This run uses the ASAP7 PDK with modified .lib files. The gates' delay, capacitance and power values were changed, so the results differ from those of the original ASAP7. The other PDK files (.lef, .gds, wire RC) are unchanged.

File: config.mk
export PLATFORM = asap7
export DESIGN_NAME = nibble_out_responder_flat
export DESIGN_NICKNAME = d
export VERILOG_FILES = /design/src/rtl/nibble_out_responder_if.sv /design/src/rtl/nibble_out_responder.sv /design/src/flat_wrapper.sv
export SDC_FILE = /design/constraint.sdc
export NUM_CORES = 1
export LEC_CHECK = 0
export ABC_AREA = 0
export ABC_CLOCK_PERIOD_IN_PS = 590
export BUFFER_PORTS_ARGS = -buffer_cell BUFx2_ASAP7_75t_R
export CAP_MARGIN = 40
export CORE_ASPECT_RATIO = 0.9
export CORE_MARGIN = 1
export CORE_UTILIZATION = 45
export CORNER = TC
export CTS_BUF_LIST = BUFx4_ASAP7_75t_R BUFx8_ASAP7_75t_R BUFx16f_ASAP7_75t_R
export CTS_CLUSTER_SIZE = 25
export DETAILED_ROUTE_END_ITERATION = 12
export SYNTH_ARGS = -nofsm -noshare
export SYNTH_HDL_FRONTEND = slang
export SYNTH_SLANG_ARGS = --single-unit
export TC_NLDM_LIB_FILES = /design/modified/asap7sc7p5t_AO_RVT_TT_nldm_211120.lib /design/modified/asap7sc7p5t_INVBUF_RVT_TT_nldm_220122.lib /design/modified/asap7sc7p5t_OA_RVT_TT_nldm_211120.lib /design/modified/asap7sc7p5t_SIMPLE_RVT_TT_nldm_211120.lib /design/modified/asap7sc7p5t_SEQ_RVT_TT_nldm_220123.lib
export TNS_END_PERCENT = 30
File: constraint.sdc
# times in ps, capacitances in fF
create_clock -name clk -period 590 [get_ports clk]
set_clock_uncertainty 15 [all_clocks]
set_input_delay 118 -clock clk [delete_from_list [all_inputs] [get_ports clk]]
set_output_delay 118 -clock clk [all_outputs]
set_load 1 [all_outputs]
File: src/rtl/nibble_out_responder_if.sv
// CPU-side nibble port and host-side byte stream for nibble_out_responder.
interface nibble_out_responder_if;
    logic [3:0] cpu_data;
    logic [3:0] cpu_ctrl;
    logic [3:0] cpu_status;
    logic [7:0] host_data;
    logic       host_valid;
    logic       host_ready;

    // Driver side: the CPU output ports plus the host consumer
    modport master (
        output cpu_data,
        output cpu_ctrl,
        output host_ready,
        input  cpu_status,
        input  host_data,
        input  host_valid
    );

    // Responder side
    modport slave (
        input  cpu_data,
        input  cpu_ctrl,
        input  host_ready,
        output cpu_status,
        output host_data,
        output host_valid
    );
endinterface

File: src/rtl/nibble_out_responder.sv
// Nibble-to-byte responder: assembles CPU nibble writes into bytes,
// buffers them in a FIFO and drains them over a valid/ready host port.
module nibble_out_responder #(
    parameter int FIFO_DEPTH = 8
) (
    input  logic                   clk,
    input  logic                   reset,
    nibble_out_responder_if.slave  bus
);
    localparam int PTR_W = $clog2(FIFO_DEPTH);
    localparam int CNT_W = PTR_W + 1;
    localparam logic [CNT_W-1:0] DEPTH_C = CNT_W'(FIFO_DEPTH);

    logic             r_strobe_q;
    logic             r_ack;
    logic [3:0]       r_low_nibble;
    logic             r_low_pending;
    logic             r_overflow;
    logic [7:0]       r_mem [FIFO_DEPTH];
    logic [PTR_W-1:0] r_wr_ptr;
    logic [PTR_W-1:0] r_rd_ptr;
    logic [CNT_W-1:0] r_count;
    logic [7:0]       r_host_data;

    logic             w_event;
    logic             w_half;
    logic             w_flush;
    logic             w_full;
    logic             w_empty;
    logic             w_valid;
    logic             w_pop;
    logic             w_lo_evt;
    logic             w_hi_evt;
    logic             w_push;
    logic             w_drop;
    logic [7:0]       w_byte;
    logic [PTR_W-1:0] w_rd_inc;
    logic [CNT_W-1:0] w_count_next;
    logic [7:0]       w_head_next;
    logic             w_unused_ctrl3;

    assign w_event  = bus.cpu_ctrl[0] ^ r_strobe_q;
    assign w_half   = bus.cpu_ctrl[1];
    assign w_flush  = bus.cpu_ctrl[2];
    assign w_unused_ctrl3 = bus.cpu_ctrl[3];

    assign w_full   = (r_count == DEPTH_C);
    assign w_empty  = (r_count == '0);
    assign w_valid  = !w_empty && !w_flush;
    assign w_pop    = w_valid && bus.host_ready;

    assign w_lo_evt = w_event && !w_half && !w_flush;
    assign w_hi_evt = w_event &&  w_half && !w_flush;
    assign w_byte   = {bus.cpu_data, r_low_pending ? r_low_nibble : 4'h0};
    // A full FIFO still accepts the byte when the host frees a slot this cycle
    assign w_push   = w_hi_evt && (!w_full || w_pop);
    assign w_drop   = w_hi_evt && w_full && !w_pop;
    assign w_rd_inc = r_rd_ptr + PTR_W'(1);

    // Next occupancy and next head byte; the head is held in a register so
    // host_data keeps the last byte once the FIFO drains
    always_comb begin
        w_count_next = r_count;
        w_head_next  = r_host_data;
        if (w_flush) begin
            w_count_next = '0;
        end else begin
            if (w_push && !w_pop)
                w_count_next = r_count + CNT_W'(1);
            else if (w_pop && !w_push)
                w_count_next = r_count - CNT_W'(1);

            if (w_pop) begin
                if (r_count > CNT_W'(1))
                    w_head_next = r_mem[w_rd_inc];
                else if (w_push)
                    w_head_next = w_byte;
            end else if (w_push && w_empty) begin
                w_head_next = w_byte;
            end
        end
    end

    // Control state, pointers and status bits
    always_ff @(posedge clk) begin
        if (reset) begin
            r_strobe_q    <= 1'b0;
            r_ack         <= 1'b0;
            r_low_nibble  <= 4'h0;
            r_low_pending <= 1'b0;
            r_overflow    <= 1'b0;
            r_wr_ptr      <= '0;
            r_rd_ptr      <= '0;
            r_count       <= '0;
            r_host_data   <= 8'h00;
        end else begin
            r_strobe_q  <= bus.cpu_ctrl[0];
            r_count     <= w_count_next;
            r_host_data <= w_head_next;
            if (w_event)
                r_ack <= ~r_ack;
            if (w_flush) begin
                r_wr_ptr      <= '0;
                r_rd_ptr      <= '0;
                r_low_pending <= 1'b0;
                r_overflow    <= 1'b0;
            end else begin
                if (w_lo_evt) begin
                    r_low_nibble  <= bus.cpu_data;
                    r_low_pending <= 1'b1;
                end else if (w_hi_evt) begin
                    r_low_pending <= 1'b0;
                end
                if (w_drop)
                    r_overflow <= 1'b1;
                if (w_push)
                    r_wr_ptr <= r_wr_ptr + PTR_W'(1);
                if (w_pop)
                    r_rd_ptr <= w_rd_inc;
            end
        end
    end

    // FIFO storage, written on accepted pushes only
    always_ff @(posedge clk) begin
        if (w_push && !reset)
            r_mem[r_wr_ptr] <= w_byte;
    end

    assign bus.cpu_status = {r_overflow, w_empty, w_full, r_ack};
    assign bus.host_valid = w_valid;
    assign bus.host_data  = r_host_data;
endmodule

File: src/flat_wrapper.sv
// flat-port wrapper written by rule: the top's interface ports become plain ports
module nibble_out_responder_flat 
#(
    parameter int FIFO_DEPTH = 8
)
  (clk, reset, bus_cpu_data, bus_cpu_ctrl, bus_host_ready, bus_cpu_status, bus_host_data, bus_host_valid);
  nibble_out_responder_if bus_i ();
  input  logic clk;
  input  logic reset;
  input wire logic [$bits(bus_i.cpu_data)-1:0] bus_cpu_data;
  input wire logic [$bits(bus_i.cpu_ctrl)-1:0] bus_cpu_ctrl;
  input wire logic [$bits(bus_i.host_ready)-1:0] bus_host_ready;
  output wire logic [$bits(bus_i.cpu_status)-1:0] bus_cpu_status;
  output wire logic [$bits(bus_i.host_data)-1:0] bus_host_data;
  output wire logic [$bits(bus_i.host_valid)-1:0] bus_host_valid;
  assign bus_i.cpu_data = bus_cpu_data;
  assign bus_i.cpu_ctrl = bus_cpu_ctrl;
  assign bus_i.host_ready = bus_host_ready;
  assign bus_cpu_status = bus_i.cpu_status;
  assign bus_host_data = bus_i.host_data;
  assign bus_host_valid = bus_i.host_valid;
  nibble_out_responder #(.FIFO_DEPTH(FIFO_DEPTH)) u_core (.clk(clk), .reset(reset), .bus(bus_i));
endmodule
File: asap7_excerpts/config.mk
# From asap7/config.mk (excerpt)
# A value set with ?= is a default, which the design's own settings replace.
export DONT_USE_CELLS          = *x1p*_ASAP7* *xp*_ASAP7*
export DONT_USE_CELLS          += SDF* ICG*
export PLACE_DENSITY ?= 0.60
export MIN_ROUTING_LAYER       ?= M2
export MIN_CLK_ROUTING_LAYER   ?= M4
export MAX_ROUTING_LAYER       ?= M7
File: asap7_excerpts/tech.lef
# From asap7/lef/asap7_tech_1x_201209.lef (excerpt)
LAYER M2
  TYPE ROUTING ;
  DIRECTION HORIZONTAL ;
  WIDTH 0.018 ;
  PITCH 0.045 0.036 ;
END M2
LAYER M3
  TYPE ROUTING ;
  DIRECTION VERTICAL ;
  PITCH 0.036 ;
  WIDTH 0.018 ;
END M3
LAYER M4
  TYPE ROUTING ;
  DIRECTION HORIZONTAL ;
  PITCH 0.048 ;
  WIDTH 0.024 ;
END M4
LAYER M5
  TYPE ROUTING ;
  DIRECTION VERTICAL ;
  PITCH 0.048 ;
  WIDTH 0.024 ;
END M5
LAYER M6
  TYPE ROUTING ;
  DIRECTION HORIZONTAL ;
  PITCH 0.064 ;
  WIDTH 0.032 ;
END M6
LAYER M7
  TYPE ROUTING ;
  DIRECTION VERTICAL ;
  PITCH 0.064 ;
  WIDTH 0.032 ;
  TYPE ROUTING ;
  DIRECTION VERTICAL ;
END M7
# From asap7/lef/asap7sc7p5t_28_R_1x_220121a.lef (excerpt)
SITE asap7sc7p5t
  CLASS CORE ;
  SIZE 0.054 BY 0.270 ;
END asap7sc7p5t
File: asap7_excerpts/setRC.tcl
# From asap7/setRC.tcl (excerpt)
# Resistance in kohm and capacitance in fF, per um of wire. Final timing uses extracted values instead.
set_layer_rc -layer M2 -resistance 4.62311E-02 -capacitance 1.84542E-01
set_layer_rc -layer M3 -resistance 3.63251E-02 -capacitance 1.53955E-01
set_layer_rc -layer M4 -resistance 2.03083E-02 -capacitance 1.89434E-01
set_layer_rc -layer M5 -resistance 1.93005E-02 -capacitance 1.71593E-01
set_layer_rc -layer M6 -resistance 1.18619E-02 -capacitance 1.76146E-01
set_layer_rc -layer M7 -resistance 1.25311E-02 -capacitance 1.47030E-01
set_wire_rc -signal -resistance 3.23151E-02 -capacitance 1.73323E-01
set_wire_rc -clock -resistance 5.13971E-02 -capacitance 1.44549E-01
File: asap7_excerpts/modified/cells.lib
/* modified .lib (not the original values) */
/* An excerpt, not the whole library; the values are the modified ones that the flow read. It holds,
   for a selection of cell families, the type with the most total area after synthesis (run 1). It
   also covers part of the worst setup path after layout (run 1). Some of that path's arcs have
   their delay table, with only the index points near the path's slews and loads. Of an arc's
   conditions, only those that set its delay on the path are kept. Further tables are examples, with
   their first few index points only. All files have the units and conditions of the first. Other
   cells, attributes and tables are omitted. */
/* /design/modified/asap7sc7p5t_AO_RVT_TT_nldm_211120.lib (modified) */
library (asap7sc7p5t_AO_RVT_TT_nldm_211120) {
  delay_model : table_lookup;
  capacitive_load_unit (1,ff);
  leakage_power_unit : "1pW";
  time_unit : "1ps";
  voltage_unit : "1V";
  input_threshold_pct_fall : 50;
  input_threshold_pct_rise : 50;
  nom_voltage : 0.7;
  output_threshold_pct_fall : 50;
  output_threshold_pct_rise : 50;
  slew_lower_threshold_pct_fall : 10;
  slew_lower_threshold_pct_rise : 10;
  slew_upper_threshold_pct_fall : 90;
  slew_upper_threshold_pct_rise : 90;
  lu_table_template (delay_template_7x7_x1) {
    variable_1 : input_net_transition;
    variable_2 : total_output_net_capacitance;
  }
  cell (AO21x1_ASAP7_75t_R) {
    area : 0.08748;
    leakage_power () {
      value : 111.626;
    }
    pin (Y) {
      direction : output;
      function : "(A1 * A2) + (B)";
      timing () {
        related_pin : "A1";
        timing_sense : positive_unate;
        timing_type : combinational;
        cell_rise (delay_template_7x7_x1) {
          index_1 ("5, 10, 20");
          index_2 ("0.72, 1.44, 2.88");
          values ( \
            "24.0648, 28.788, 37.3708", \
            "25.6638, 30.3848, 38.9596", \
            "28.601, 33.327, 41.9193" \
          );
        }
      }
    }
    pin (A1) {
      direction : input;
      capacitance : 0.772875;
    }
    pin (A2) {
      direction : input;
      capacitance : 0.792328;
    }
    pin (B) {
      direction : input;
      capacitance : 0.793324;
    }
  }
}
/* /design/modified/asap7sc7p5t_INVBUF_RVT_TT_nldm_220122.lib (modified) */
library (asap7sc7p5t_INVBUF_RVT_TT_nldm_211120) {
  lu_table_template (delay_template_7x7_x1) {
    variable_1 : input_net_transition;
    variable_2 : total_output_net_capacitance;
  }
  cell (BUFx2_ASAP7_75t_R) {
    area : 0.0729;
    leakage_power () {
      value : 99.591;
    }
    pin (Y) {
      direction : output;
      function : "A";
    }
    pin (A) {
      direction : input;
      capacitance : 0.715934;
    }
  }
  cell (BUFx3_ASAP7_75t_R) {
    area : 0.08748;
    pin (Y) {
      direction : output;
      function : "A";
      timing () {
        related_pin : "A";
        timing_sense : positive_unate;
        timing_type : combinational;
        cell_fall (delay_template_7x7_x1) {
          index_1 ("20, 40, 80");
          index_2 ("11.52, 23.04");
          values ( \
            "35.5104, 48.5767", \
            "42.3488, 55.2918", \
            "51.8292, 64.8993" \
          );
        }
      }
    }
    pin (A) {
      direction : input;
      capacitance : 0.843651;
    }
  }
  cell (INVx1_ASAP7_75t_R) {
    area : 0.04374;
    leakage_power () {
      value : 41.4386;
    }
    pin (Y) {
      direction : output;
      function : "!A";
      timing () {
        related_pin : "A";
        timing_sense : negative_unate;
        timing_type : combinational;
        cell_rise (delay_template_7x7_x1) {
          index_1 ("5, 10, 20");
          index_2 ("0.72, 1.44, 2.88");
          values ( \
            "9.53187, 13.5809, 21.4942", \
            "12.0051, 16.0299, 23.8918", \
            "15.9986, 21.0707, 29.2071" \
          );
        }
      }
    }
    pin (A) {
      direction : input;
      capacitance : 0.818305;
    }
  }
}
/* /design/modified/asap7sc7p5t_OA_RVT_TT_nldm_211120.lib (modified) */
library (asap7sc7p5t_OA_RVT_TT_nldm_211120) {
  lu_table_template (delay_template_7x7_x1) {
    variable_1 : input_net_transition;
    variable_2 : total_output_net_capacitance;
  }
  power_lut_template (power_template_7x7_x1) {
    variable_1 : input_transition_time;
    variable_2 : total_output_net_capacitance;
  }
  cell (OA211x2_ASAP7_75t_R) {
    area : 0.11664;
    pin (Y) {
      direction : output;
      function : "(A1 * B * C) + (A2 * B * C)";
      timing () {
        related_pin : "B";
        timing_sense : positive_unate;
        timing_type : combinational;
        when : "(A1 * A2 * C)";
        cell_fall (delay_template_7x7_x1) {
          index_1 ("20, 40, 80");
          index_2 ("2.88, 5.76");
          values ( \
            "69.7712, 79.9362", \
            "81.6825, 91.9279", \
            "103.866, 114.068" \
          );
        }
      }
    }
    pin (A1) {
      direction : input;
      capacitance : 0.47833;
    }
    pin (A2) {
      direction : input;
      capacitance : 0.50657;
    }
    pin (B) {
      direction : input;
      capacitance : 0.385936;
    }
    pin (C) {
      direction : input;
      capacitance : 0.396365;
    }
  }
  cell (OA21x2_ASAP7_75t_R) {
    area : 0.10206;
    leakage_power () {
      value : 238.281;
    }
    pin (Y) {
      direction : output;
      function : "(A1 * B) + (A2 * B)";
      internal_power () {
        related_pin : "B";
        when : "(!A1 * A2)";
        rise_power (power_template_7x7_x1) {
          index_1 ("5, 10");
          index_2 ("1.44, 2.88");
          values ( \
            "0.226554, 0.237502", \
            "0.221724, 0.232342" \
          );
        }
      }
    }
    pin (A1) {
      direction : input;
      capacitance : 0.54359;
    }
    pin (A2) {
      direction : input;
      capacitance : 0.573193;
    }
    pin (B) {
      direction : input;
      capacitance : 0.561201;
    }
  }
}
/* /design/modified/asap7sc7p5t_SIMPLE_RVT_TT_nldm_211120.lib (modified) */
library (asap7sc7p5t_SIMPLE_RVT_TT_nldm_211120) {
  lu_table_template (delay_template_7x7_x1) {
    variable_1 : input_net_transition;
    variable_2 : total_output_net_capacitance;
  }
  power_lut_template (power_template_7x7_x1) {
    variable_1 : input_transition_time;
    variable_2 : total_output_net_capacitance;
  }
  cell (AND2x2_ASAP7_75t_R) {
    area : 0.08748;
    leakage_power () {
      value : 169.258;
    }
    pin (Y) {
      direction : output;
      function : "(A * B)";
    }
    pin (A) {
      direction : input;
      capacitance : 0.560658;
    }
    pin (B) {
      direction : input;
      capacitance : 0.610534;
    }
  }
  cell (AND3x1_ASAP7_75t_R) {
    area : 0.08748;
    pin (Y) {
      direction : output;
      function : "(A * B * C)";
      timing () {
        related_pin : "C";
        timing_sense : positive_unate;
        timing_type : combinational;
        cell_fall (delay_template_7x7_x1) {
          index_1 ("40, 80");
          index_2 ("1.44, 2.88");
          values ( \
            "37.695, 44.3305", \
            "47.7927, 54.4612" \
          );
        }
      }
    }
    pin (A) {
      direction : input;
      capacitance : 0.684116;
    }
    pin (B) {
      direction : input;
      capacitance : 0.641497;
    }
    pin (C) {
      direction : input;
      capacitance : 0.640656;
    }
  }
  cell (NAND2x1_ASAP7_75t_R) {
    area : 0.08748;
    leakage_power () {
      value : 105.833;
    }
    pin (Y) {
      direction : output;
      function : "(!A) + (!B)";
      timing () {
        related_pin : "B";
        timing_sense : negative_unate;
        timing_type : combinational;
        cell_rise (delay_template_7x7_x1) {
          index_1 ("20, 40, 80, 160");
          index_2 ("0.72, 1.44");
          values ( \
            "17.9663, 22.6529", \
            "23.9975, 30.3916", \
            "32.6061, 41.4403", \
            "45.2199, 57.0934" \
          );
        }
      }
      internal_power () {
        related_pin : "B";
        rise_power (power_template_7x7_x1) {
          index_1 ("5, 10, 20");
          index_2 ("0.72, 1.44");
          values ( \
            "0.219101, 0.227817", \
            "0.210482, 0.21731", \
            "0.201955, 0.20715" \
          );
        }
      }
    }
    pin (A) {
      direction : input;
      capacitance : 0.930772;
    }
    pin (B) {
      direction : input;
      capacitance : 0.930911;
    }
  }
  cell (NOR2x1_ASAP7_75t_R) {
    area : 0.08748;
    leakage_power () {
      value : 58.2646;
    }
    pin (Y) {
      direction : output;
      function : "(!A * !B)";
      timing () {
        related_pin : "A";
        timing_sense : negative_unate;
        timing_type : combinational;
        cell_rise (delay_template_7x7_x1) {
          index_1 ("5, 10");
          index_2 ("0.72, 1.44");
          values ( \
            "9.59102, 12.4904", \
            "11.1448, 14.0671" \
          );
        }
      }
    }
    pin (A) {
      direction : input;
      capacitance : 1.4019;
    }
    pin (B) {
      direction : input;
      capacitance : 1.42405;
    }
  }
  cell (OR3x1_ASAP7_75t_R) {
    area : 0.08748;
    leakage_power () {
      value : 89.8957;
    }
    pin (Y) {
      direction : output;
      function : "(A) + (B) + (C)";
      timing () {
        related_pin : "C";
        timing_sense : positive_unate;
        timing_type : combinational;
        cell_fall (delay_template_7x7_x1) {
          index_1 ("20, 40, 80");
          index_2 ("5.76, 11.52");
          values ( \
            "74.9346, 103.063", \
            "80.4255, 108.612", \
            "88.9813, 117.327" \
          );
        }
      }
    }
    pin (A) {
      direction : input;
      capacitance : 0.591509;
    }
    pin (B) {
      direction : input;
      capacitance : 0.553062;
    }
    pin (C) {
      direction : input;
      capacitance : 0.553348;
    }
  }
  cell (XNOR2x2_ASAP7_75t_R) {
    area : 0.16038;
    leakage_power () {
      value : 158.48;
    }
    pin (Y) {
      direction : output;
      function : "(A * B) + (!A * !B)";
      timing () {
        related_pin : "A";
        timing_sense : positive_unate;
        timing_type : combinational;
        when : "B";
        cell_rise (delay_template_7x7_x1) {
          index_1 ("5, 10, 20");
          index_2 ("1.44, 2.88, 5.76");
          values ( \
            "21.6738, 25.3315, 31.6131", \
            "22.8165, 26.4738, 32.7566", \
            "25.0416, 28.6868, 34.9462" \
          );
        }
      }
    }
    pin (A) {
      direction : input;
      capacitance : 1.0991;
    }
    pin (B) {
      direction : input;
      capacitance : 1.06259;
    }
  }
}
/* /design/modified/asap7sc7p5t_SEQ_RVT_TT_nldm_220123.lib (modified) */
library (asap7sc7p5t_SEQ_RVT_TT_nldm_220123) {
  lu_table_template (delay_template_7x7) {
    variable_1 : input_net_transition;
    variable_2 : total_output_net_capacitance;
  }
  power_lut_template (passive_power_template_7x1) {
    variable_1 : input_transition_time;
  }
  cell (DFFHQNx1_ASAP7_75t_R) {
    area : 0.2916;
    leakage_power () {
      value : 149.329;
    }
    pin (QN) {
      direction : output;
      function : "IQN";
      timing () {
        related_pin : "CLK";
        timing_sense : non_unate;
        timing_type : rising_edge;
        cell_fall (delay_template_7x7) {
          index_1 ("20, 40, 80");
          index_2 ("2.88, 5.76");
          values ( \
            "92.0942, 109.993", \
            "100.198, 118.1", \
            "111.345, 129.258" \
          );
        }
      }
    }
    pin (CLK) {
      direction : input;
      capacitance : 0.43201;
      internal_power () {
        when : "(!D * !QN)";
        fall_power (passive_power_template_7x1) {
          index_1 ("5, 10");
          values ( \
            "0.464808, 0.462028" \
          );
        }
      }
    }
    pin (D) {
      direction : input;
      capacitance : 0.508528;
    }
    ff (IQN,IQNN) {
      clocked_on : "CLK";
      next_state : "!D";
    }
  }
}
The following results are with the modified .lib, not the original.
The excerpt's cells in the synthesized netlist (run 1)
{"cell": "DFFHQNx1", "n": 90, "area_um2": 26.244}
{"cell": "NAND2x1", "n": 94, "area_um2": 8.223}
{"cell": "OA21x2", "n": 74, "area_um2": 7.552}
{"cell": "OA211x2", "n": 26, "area_um2": 3.033}
{"cell": "OR3x1", "n": 24, "area_um2": 2.100}
{"cell": "BUFx2", "n": 25, "area_um2": 1.822}
{"cell": "AND2x2", "n": 18, "area_um2": 1.575}
{"cell": "INVx1", "n": 35, "area_um2": 1.531}
{"cell": "AND3x1", "n": 14, "area_um2": 1.225}
{"cell": "AO21x1", "n": 14, "area_um2": 1.225}
{"cell": "NOR2x1", "n": 14, "area_um2": 1.225}
{"cell": "XNOR2x2", "n": 6, "area_um2": 0.962}
{"cell": "BUFx3", "n": 10, "area_um2": 0.875}
{"cell": "other types (15)", "n": 53, "area_um2": 7.115}
{"cell": "all cells", "n": 497, "area_um2": 64.706}

Slew, load and delay along the final worst setup path (run 1)
With extracted wires. A load is pins plus wire; the timer also models wire resistance, so a delay can differ from the table's value at that load.
{"block": "layout_path_start", "path_type": "flip-flop to flip-flop", "launch_clock_arrival_ps": 69.6}
{"cell": "DFFHQNx1", "pins": "CLK -> QN", "edge_in_out": "rise -> fall", "input_wire_delay_ps": 0.0, "input_transition_ps": 25.3, "output_load_fF": 5.05, "arc_delay_ps": 107.2, "t_out_ps": 176.7}
{"cell": "AND3x1", "pins": "C -> Y", "edge_in_out": "fall -> fall", "input_wire_delay_ps": 0.4, "input_transition_ps": 73.9, "output_load_fF": 1.75, "arc_delay_ps": 47.5, "t_out_ps": 224.6}
{"cell": "OA211x2", "pins": "B -> Y", "edge_in_out": "fall -> fall", "input_wire_delay_ps": 0.3, "input_transition_ps": 22.0, "output_load_fF": 3.70, "arc_delay_ps": 73.7, "t_out_ps": 298.7}
{"cell": "OR3x1", "pins": "C -> Y", "edge_in_out": "fall -> fall", "input_wire_delay_ps": 0.3, "input_transition_ps": 37.2, "output_load_fF": 6.30, "arc_delay_ps": 81.7, "t_out_ps": 380.7}
{"cell": "OR4x1", "pins": "D -> Y", "edge_in_out": "fall -> fall", "input_wire_delay_ps": 1.2, "input_transition_ps": 75.0, "output_load_fF": 1.19, "arc_delay_ps": 73.4, "t_out_ps": 455.3}
{"cell": "BUFx3", "pins": "A -> Y", "edge_in_out": "fall -> fall", "input_wire_delay_ps": 0.2, "input_transition_ps": 27.4, "output_load_fF": 15.16, "arc_delay_ps": 36.9, "t_out_ps": 492.5}
{"cell": "NAND2x1", "pins": "B -> Y", "edge_in_out": "fall -> rise", "input_wire_delay_ps": 10.3, "input_transition_ps": 54.4, "output_load_fF": 0.66, "arc_delay_ps": 26.5, "t_out_ps": 529.2}
{"cell": "OA21x2", "pins": "B -> Y", "edge_in_out": "rise -> rise", "input_wire_delay_ps": 0.1, "input_transition_ps": 27.7, "output_load_fF": 0.60, "arc_delay_ps": 38.9, "t_out_ps": 568.2}
{"block": "layout_capture", "arrival_ps": 568.2, "t_required_ps": 626.8, "slack_ps": 58.6}

The following results are with the modified .lib, not the original.
==> out/results.tsv, run 1 <==
stage	metric	value	unit
critical_path	cp_max_fo	16	
logic_synthesis	synth_top_area_share	40.6	%
clocking	clock_latency	70	ps
run	cap_violations	0	
power	swShare	24.6	%
critical_path	cp_slowest_cell	DFFHQNx1	
finish	fin_util	48.6	%
critical_path	critPathBufInv	1	
power	p_clk_share	35.8	%
detailed_routing	drtAntennaViolNets	0	
power	power_frac_comb	14.2	%
floorplanning	io_pins	24	
timing	hold_viol_final	0	
critical_path	cp-end-kind	register	
placed_design	hpwl	856	um
placed_design	dpl-instance-area	66.0	um2
critical_path	cp.required	627	ps
logic_synthesis	ys_seq_area_share	40.6	%
detailed_routing	via_per_inst	7.28	
finish	fillCellCount	705	
power	ir_worst_vdd	1.64	mV
hold_path	whs_path_depth	2	
detailed_routing	drt_iter0_markers	45	
finish	design_area	67.7	um2
power	power_leakage	64.8	nW
detailed_routing	drc	0	
logic_synthesis	synth_most_common_cell	NAND2x1	
power	power_frac_seq	50.0	%
power	p_total	0.334	mW
logic_synthesis	synth_cells	497	
timing	setup_violations	0	
clocking	clkSinkCount	90	
grt	grt_max_degree	31	
floorplanning	start_util	46.5	%
floorplanning	fp.coreArea	139	um2
logic_synthesis	yosys-top-cells-area	DFFHQNx1, NAND2x1, OA21x2	
grt	grt_first_pass_wirelength	1960	um
logic_synthesis	ys_top_cells_by_count	NAND2x1, DFFHQNx1, OA21x2, INVx1, OA211x2	
critical_path	worstReg2RegEnd	u_core.r_mem[7][0]	
clocking	clock_path_buffers	2	
logic_synthesis	synth_fp_nets	508	
detailed_routing	via_count	4301	
clocking	cts_setup_buffers	0	
power	internal-power	0.251	mW
clocking	cts_buffers	9	
grt	track_usage	8.10	%
detailed_routing	firstDrtPassIters	4	
grt	grt-ovfl-total	0	
timing	worst_slew_pin_slew	164	ps
timing	rsz0062_at_grt	false	
timing	fmax	1.88	GHz
finish	antenna_cells	0	
timing	relSlewSlack	48.7	%
clocking	clk_pin_slew_worst_paths	25	ps
outcome	status	complete, no violations	
timing	period_share	90.1	%
critical_path	max_stage_delay	107	ps
critical_path	crit_type	reg -> reg	
finish	layout.nets	517	
critical_path	crit_chain	AND3x1, OA211x2, OR3x1, OR4x1, BUFx3, NAND2x1, OA21x2	
power	power_density	4930	nW/um2
critical_path	arrival	568	ps
logic_synthesis	ys_ff_latch	90	
placed_design	placement.io_buffers	22	
floorplanning	die_width	14.6	um
hold_path	hp-start	bus_cpu_ctrl[0]	
placed_design	gp_congestion	0.546	
floorplanning	rows	41	
timing	finalSetupTns	0	ps
floorplanning	fp.dieH	13.4	um
clocking	holdBufCountCts	0	
power	switchingPower	0.0821	mW
logic_synthesis	synth-main-ff-cell	DFFHQNx1	
detailed_routing	wl	1270	um
logic_synthesis	synth-async-reset-ratio	0	%
finish	area_growth	4.55	%
hold_path	worstHoldEndpoint	u_core.r_strobe_q	
critical_path	r2r-start	u_core.r_count[2]	
logic_synthesis	synth_top_area_cell	DFFHQNx1	
detailed_routing	wl_per_cell	2.14	um
critical_path	r2r_slack	59	ps
logic_synthesis	syn-cell-area	64.7	um2
hold_path	hold_path_class	in -> reg	
critical_path	reg2reg_depth	7	
finish	drive_above_1_share	37.1	%
grt	grt_pass1_vias	3735	
timing	fin_crit	531	ps
timing	drv_slew	0	
critical_path	crit_family	simple AND/OR/NAND/NOR gates	
critical_path	startpoint_type	register	
clocking	cts_tree	done	
logic_synthesis	yosys.cell_types.count	28	
floorplanning	dieArea	196	um2
clocking	cts_max_level	3	
logic_synthesis	yosysWarnings	1	
clocking	root_buffer	BUFx4	
logic_synthesis	avgSynthCellArea	0.130	um2
clocking	cts_resized	0	
registers in the layout, indices dropped and copies added (netlist names):
register              cells
u_core.r_mem             64
u_core.bus.host_data      8
u_core.r_count            4
u_core.r_low_nibble       4
u_core.r_rd_ptr           3
u_core.r_wr_ptr           3
u_core.r_ack              1
u_core.r_low_pending      1
u_core.r_overflow         1
u_core.r_strobe_q         1
cell usage in the layout, fill, tap and decap left out:
| master | Yosys | routed |
|---|---|---|
| NAND2x1 | 94 | 94 |
| DFFHQNx1 | 90 | 89 |
| OA21x2 | 74 | 74 |
| INVx1 | 35 | 35 |
| OA211x2 | 26 | 26 |
| OR3x1 | 24 | 24 |
| BUFx2 | 25 | 22 |
| BUFx3 | 10 | 19 |
| AND2x2 | 18 | 18 |
| NOR2x1 | 14 | 14 |
| AND3x1 | 14 | 14 |
| AO21x1 | 14 | 14 |
| OR4x1 | 13 | 13 |
| BUFx4 | 0 | 10 |
| XNOR2x2 | 6 | 6 |
| OAI21x1 | 6 | 6 |
| AOI21x1 | 5 | 5 |
| AND4x1 | 4 | 4 |
| AO221x1 | 4 | 4 |
| BUFx8 | 0 | 3 |
| OR2x2 | 2 | 2 |
| AO32x1 | 2 | 2 |
| NOR3x1 | 2 | 2 |
| OA22x2 | 2 | 2 |
| XOR2x2 | 1 | 1 |
| OA221x2 | 1 | 1 |
| OA222x2 | 1 | 1 |
| NAND2x2 | 1 | 1 |
| INVx2 | 0 | 1 |
| BUFx6f | 5 | 1 |
| DFFHQNx2 | 0 | 1 |
routing by layer:
metal | track usage (%) | part of all wire (%) | vias up | wire [um]
M5 | 2.01 | 2.0 | 0 | 25
M2 | 20.7 | 45 | 2377 | 571
M3 | 14.7 | 45 | 205 | 573
M1 | - | - | 1685 | -
M6 | 0 | 0 | 0 | 0
M4 | 2.49 | 7.6 | 34 | 96
M7 | 0 | 0 | - | 0
area by class of cell:
cell class | count | area (um2) | area share, %
sequential | 90 | 26.3 | 38.8
tap | 82 | 2.39 | 3.53
timing repair buffer | 42 | 3.41 | 5.04
clock inverter | 1 | 0.0583 | 0.0862
inverter | 35 | 1.53 | 2.26
clock buffer | 13 | 1.55 | 2.28
multi-input combinational | 328 | 32.5 | 48.0
power by group through the flow:
| stage | combinational, mW | sequential [mW] | clock [mW] |
|---|---|---|---|
| after global routing | 0.0496 | 0.167 | 0.127 |
| after CTS | 0.0475 | 0.167 | 0.121 |
| after global placement | 0.0470 | 0.173 | 0 |
| after detailed placement | 0.0473 | 0.173 | 0 |
| after floorplan | 0.0418 | 0.172 | 0 |
| final | 0.0474 | 0.167 | 0.119 |
cells by family after synthesis:
| logic type | share of synthesized area [%] |
|---|---|
| AND/OR/NAND/NOR | 25.8 |
| AO/OA/AOI/OAI | 22.6 |
| flip-flops | 40.6 |
| buffers and inverters | 9.28 |
| XOR/XNOR | 1.74 |
worst max path at each step:
| stage | depth (start not counted) | slack (ps) | to | startpoint |
|---|---|---|---|---|
| after floorplan | 10 | 75 | u_core.r_mem[3][7] | bus_cpu_ctrl[2] |
| after global placement | 9 | 52 | u_core.r_mem[6][3] | bus_cpu_ctrl[0] |
| after detailed placement | 9 | 51 | u_core.r_mem[4][3] | bus_cpu_ctrl[0] |
| after CTS | 6 | 61 | u_core.bus.host_data[0] | u_core.r_rd_ptr[0] |
| after global routing | 6 | 46 | u_core.bus.host_data[0] | u_core.r_rd_ptr[0] |
| final | 7 | 59 | u_core.r_mem[7][0] | u_core.r_count[2] |
stage by stage:
step / hold slack (ps) / setup slack, ps / std cells
after floorplan: 79.7 / 75.5 / 497
after global placement: 83.8 / 51.8 / 577
after detailed placement: 83.7 / 50.9 / 577
after CTS: 51.8 / 60.8 / 591
after global routing: 48.0 / 45.8 / 591
final: 54.5 / 58.6 / 591
(Power assumes the default switching activity.)
==> run 2: changes to the inputs <==
Settings changed: CORE_UTILIZATION 45 to 33.
The following results are with the modified .lib, not the original.
==> run 2 against run 1 <==
Net effect:
- core utilization shrank 13 points
- die area up 31%
- largest power group unchanged
- worst setup slack lost 7.1 ps
- critical endpoint is now u_core.r_mem[3][3]
- clock-buffer cell count is 3 lower
- clock power fell by 8%
- cell count up 2.4%
- sequential power hardly changed
- critical path type unchanged
==> out/results.tsv, run 2 (synthesis results as in run 1) <==
stage	metric	value	unit	change
power	ir_worst_vdd	1.81	mV	was 1.64 mV
clocking	clk_pin_slew_worst_paths	27	ps	was 25 ps
detailed_routing	drt_iter0_markers	72		was 45
finish	top_register	u_core.r_mem		unchanged
timing	period_share	91.3	%	was 90.1%
detailed_routing	via_per_inst	7.07		was 7.28
clocking	clock_path_buffers	2		unchanged
critical_path	critPathBufInv	1		unchanged
clocking	clock_latency	70	ps	about the same
finish	layout_commonest_cell	NAND2x1		unchanged
critical_path	crit_chain	AND3x1, OA211x2, OR3x1, OR4x1, BUFx3, NAND2x1, OA21x2		unchanged
grt	grt_first_pass_wirelength	1980	um	was 1960 um
placed_design	gp_congestion	0.546		about the same
grt	track_usage	6.13	%	was 8.10%
detailed_routing	via_count	4277		was 4301
critical_path	arrival	575	ps	was 568 ps
critical_path	cp-end-kind	register		unchanged
floorplanning	start_util	34.0	%	was 46.5%
placed_design	hpwl	846	um	was 856 um
timing	setup_violations	0		unchanged
floorplanning	die_width	16.8	um	was 14.6 um
finish	drive_above_1_share	37.1	%	unchanged
timing	worst_slew_pin_slew	224	ps	was 164 ps
detailed_routing	drtAntennaViolNets	0		unchanged
floorplanning	fp.coreArea	190	um2	was 139 um2
critical_path	crit_family	simple AND/OR/NAND/NOR gates		unchanged
power	p_clk_share	34.0	%	was 35.8%
timing	hold_viol_final	0		unchanged
timing	finalSetupTns	0	ps	unchanged
grt	grt-ovfl-total	0		unchanged
floorplanning	fp.dieH	15.3	um	was 13.4 um
timing	relSlewSlack	29.9	%	was 48.7%
clocking	cts_max_level	3		unchanged
run	cap_violations	0		unchanged
critical_path	cp_max_fo	16		unchanged
critical_path	r2r_slack	52	ps	was 59 ps
hold_path	whs_path_depth	2		unchanged
detailed_routing	wl_m3	598	um	was 573 um
critical_path	max_stage_delay	109	ps	was 107 ps
detailed_routing	m4_wirelength	88	um	was 96 um
floorplanning	rows	48		was 41
timing	fmax	1.86	GHz	was 1.88 GHz
clocking	clkSinkCount	90		unchanged
critical_path	cp.required	627	ps	about the same
power	switchingPower	0.0881	mW	was 0.0821 mW
finish	largest_reg_flops	64		unchanged
power	power_frac_seq	51.4	%	was 50.0%
hold_path	hold_path_class	in -> reg		unchanged
critical_path	reg2reg_depth	7		unchanged
timing	rsz0062_at_grt	false		unchanged
clocking	cts_buffers	9		unchanged
floorplanning	io_pins	24		unchanged
detailed_routing	wl_per_cell	2.12	um	was 2.14 um
detailed_routing	drc	0		unchanged
critical_path	cp_num_cells	7		unchanged
grt	grt_max_degree	46		was 31
finish	layout.nets	516		was 517
clocking	root_buffer	BUFx4		unchanged
clocking	cts_setup_buffers	0		unchanged
clocking	cts_tree	done		unchanged
detailed_routing	wl	1280	um	was 1270 um
critical_path	cp_slowest_cell	DFFHQNx1		unchanged
grt	grt_pass1_vias	3794		was 3735
critical_path	crit_type	reg -> reg		unchanged
placed_design	placement.io_buffers	22		unchanged
critical_path	startpoint_type	register		unchanged
power	power_leakage	64.5	nW	was 64.8 nW
detailed_routing	drt-m2-wl	564	um	was 571 um
power	swShare	27.2	%	was 24.6%
power	internal-power	0.236	mW	was 0.251 mW
outcome	status	complete, no violations		unchanged
finish	area_growth	4.82	%	was 4.55%
power	power_frac_comb	14.6	%	was 14.2%
clocking	holdBufCountCts	0		unchanged
power	power_density	4780	nW/um2	was 4930 nW/um2
timing	fin_crit	538	ps	was 531 ps
finish	layout_common_cells	NAND2x1, DFFHQNx1, OA21x2		unchanged
detailed_routing	firstDrtPassIters	3		was 4
clocking	cts_resized	0		unchanged
floorplanning	dieArea	256	um2	was 196 um2
timing	hold_slack	52.9	ps	was 54.5 ps
finish	antenna_cells	0		unchanged
timing	drv_slew	0		unchanged
[run 2: cell types whose count changed in the layout (fill, tap and decap cells not counted), sizes merged]
| cell | before | now |
|---|---|---|
| INV | 36 | 40 |
| BUF | 55 | 51 |
[run 2: layout make-up]
class / instances / area [um2]
flip-flops and latches: 90 / 26.3
multi-input cells: 328 / 32.5
clock inverters: 5 / 0.365
inverters: 35 / 1.53
fillers: 913 / 123
clock buffers: 10 / 1.09
repair buffers: 41 / 3.32
well taps: 96 / 2.80
[run 2: through the flow]
stage / cell area (um2) / util [%] / power, mW / worst slack (ps) / cells
6_report: 67.8 / 35.6 / 0.324 / 51.5 / 605
5_1_grt: 67.8 / 35.6 / 0.335 / 40.1 / 605
4_1_cts: 67.8 / 35.6 / 0.326 / 57.3 / 605
3_5_place_dp: 66.4 / 34.9 / 0.220 / 42.2 / 590
3_3_place_gp: 66.4 / 34.9 / 0.220 / 46.6 / 590
2_1_floorplan: 64.7 / - / 0.213 / 75.5 / 497
[run 2: power groups by stage]
stage	sequential (mW)	clock, mW	combinational, mW
after floorplan	0.172	0	0.0418
after global placement	0.173	0	0.0470
after detailed placement	0.173	0	0.0473
after CTS	0.167	0.112	0.0475
after global routing	0.167	0.118	0.0497
final	0.167	0.110	0.0474
[run 2: metal layers]
layer / global-route usage (%) / up-vias / part of all wire (%)
M1: - / 1684 / -
M2: 15.2 / 2373 / 44
M3: 11.5 / 192 / 47
M4: 1.81 / 28 / 6.9
M5: 1.31 / 0 / 2.4
M6: 0 / 0 / 0
M7: 0 / - / 0
[run 2: worst paths after layout]
kind	endpoint	startpoint
max	u_core.r_mem[3][3]	u_core.r_count[2]
min	u_core.r_strobe_q	bus_cpu_ctrl[0]
max reg2reg	u_core.r_mem[3][3]	u_core.r_count[2]
min reg2reg	u_core.r_mem[5][6]	u_core.r_mem[5][6]
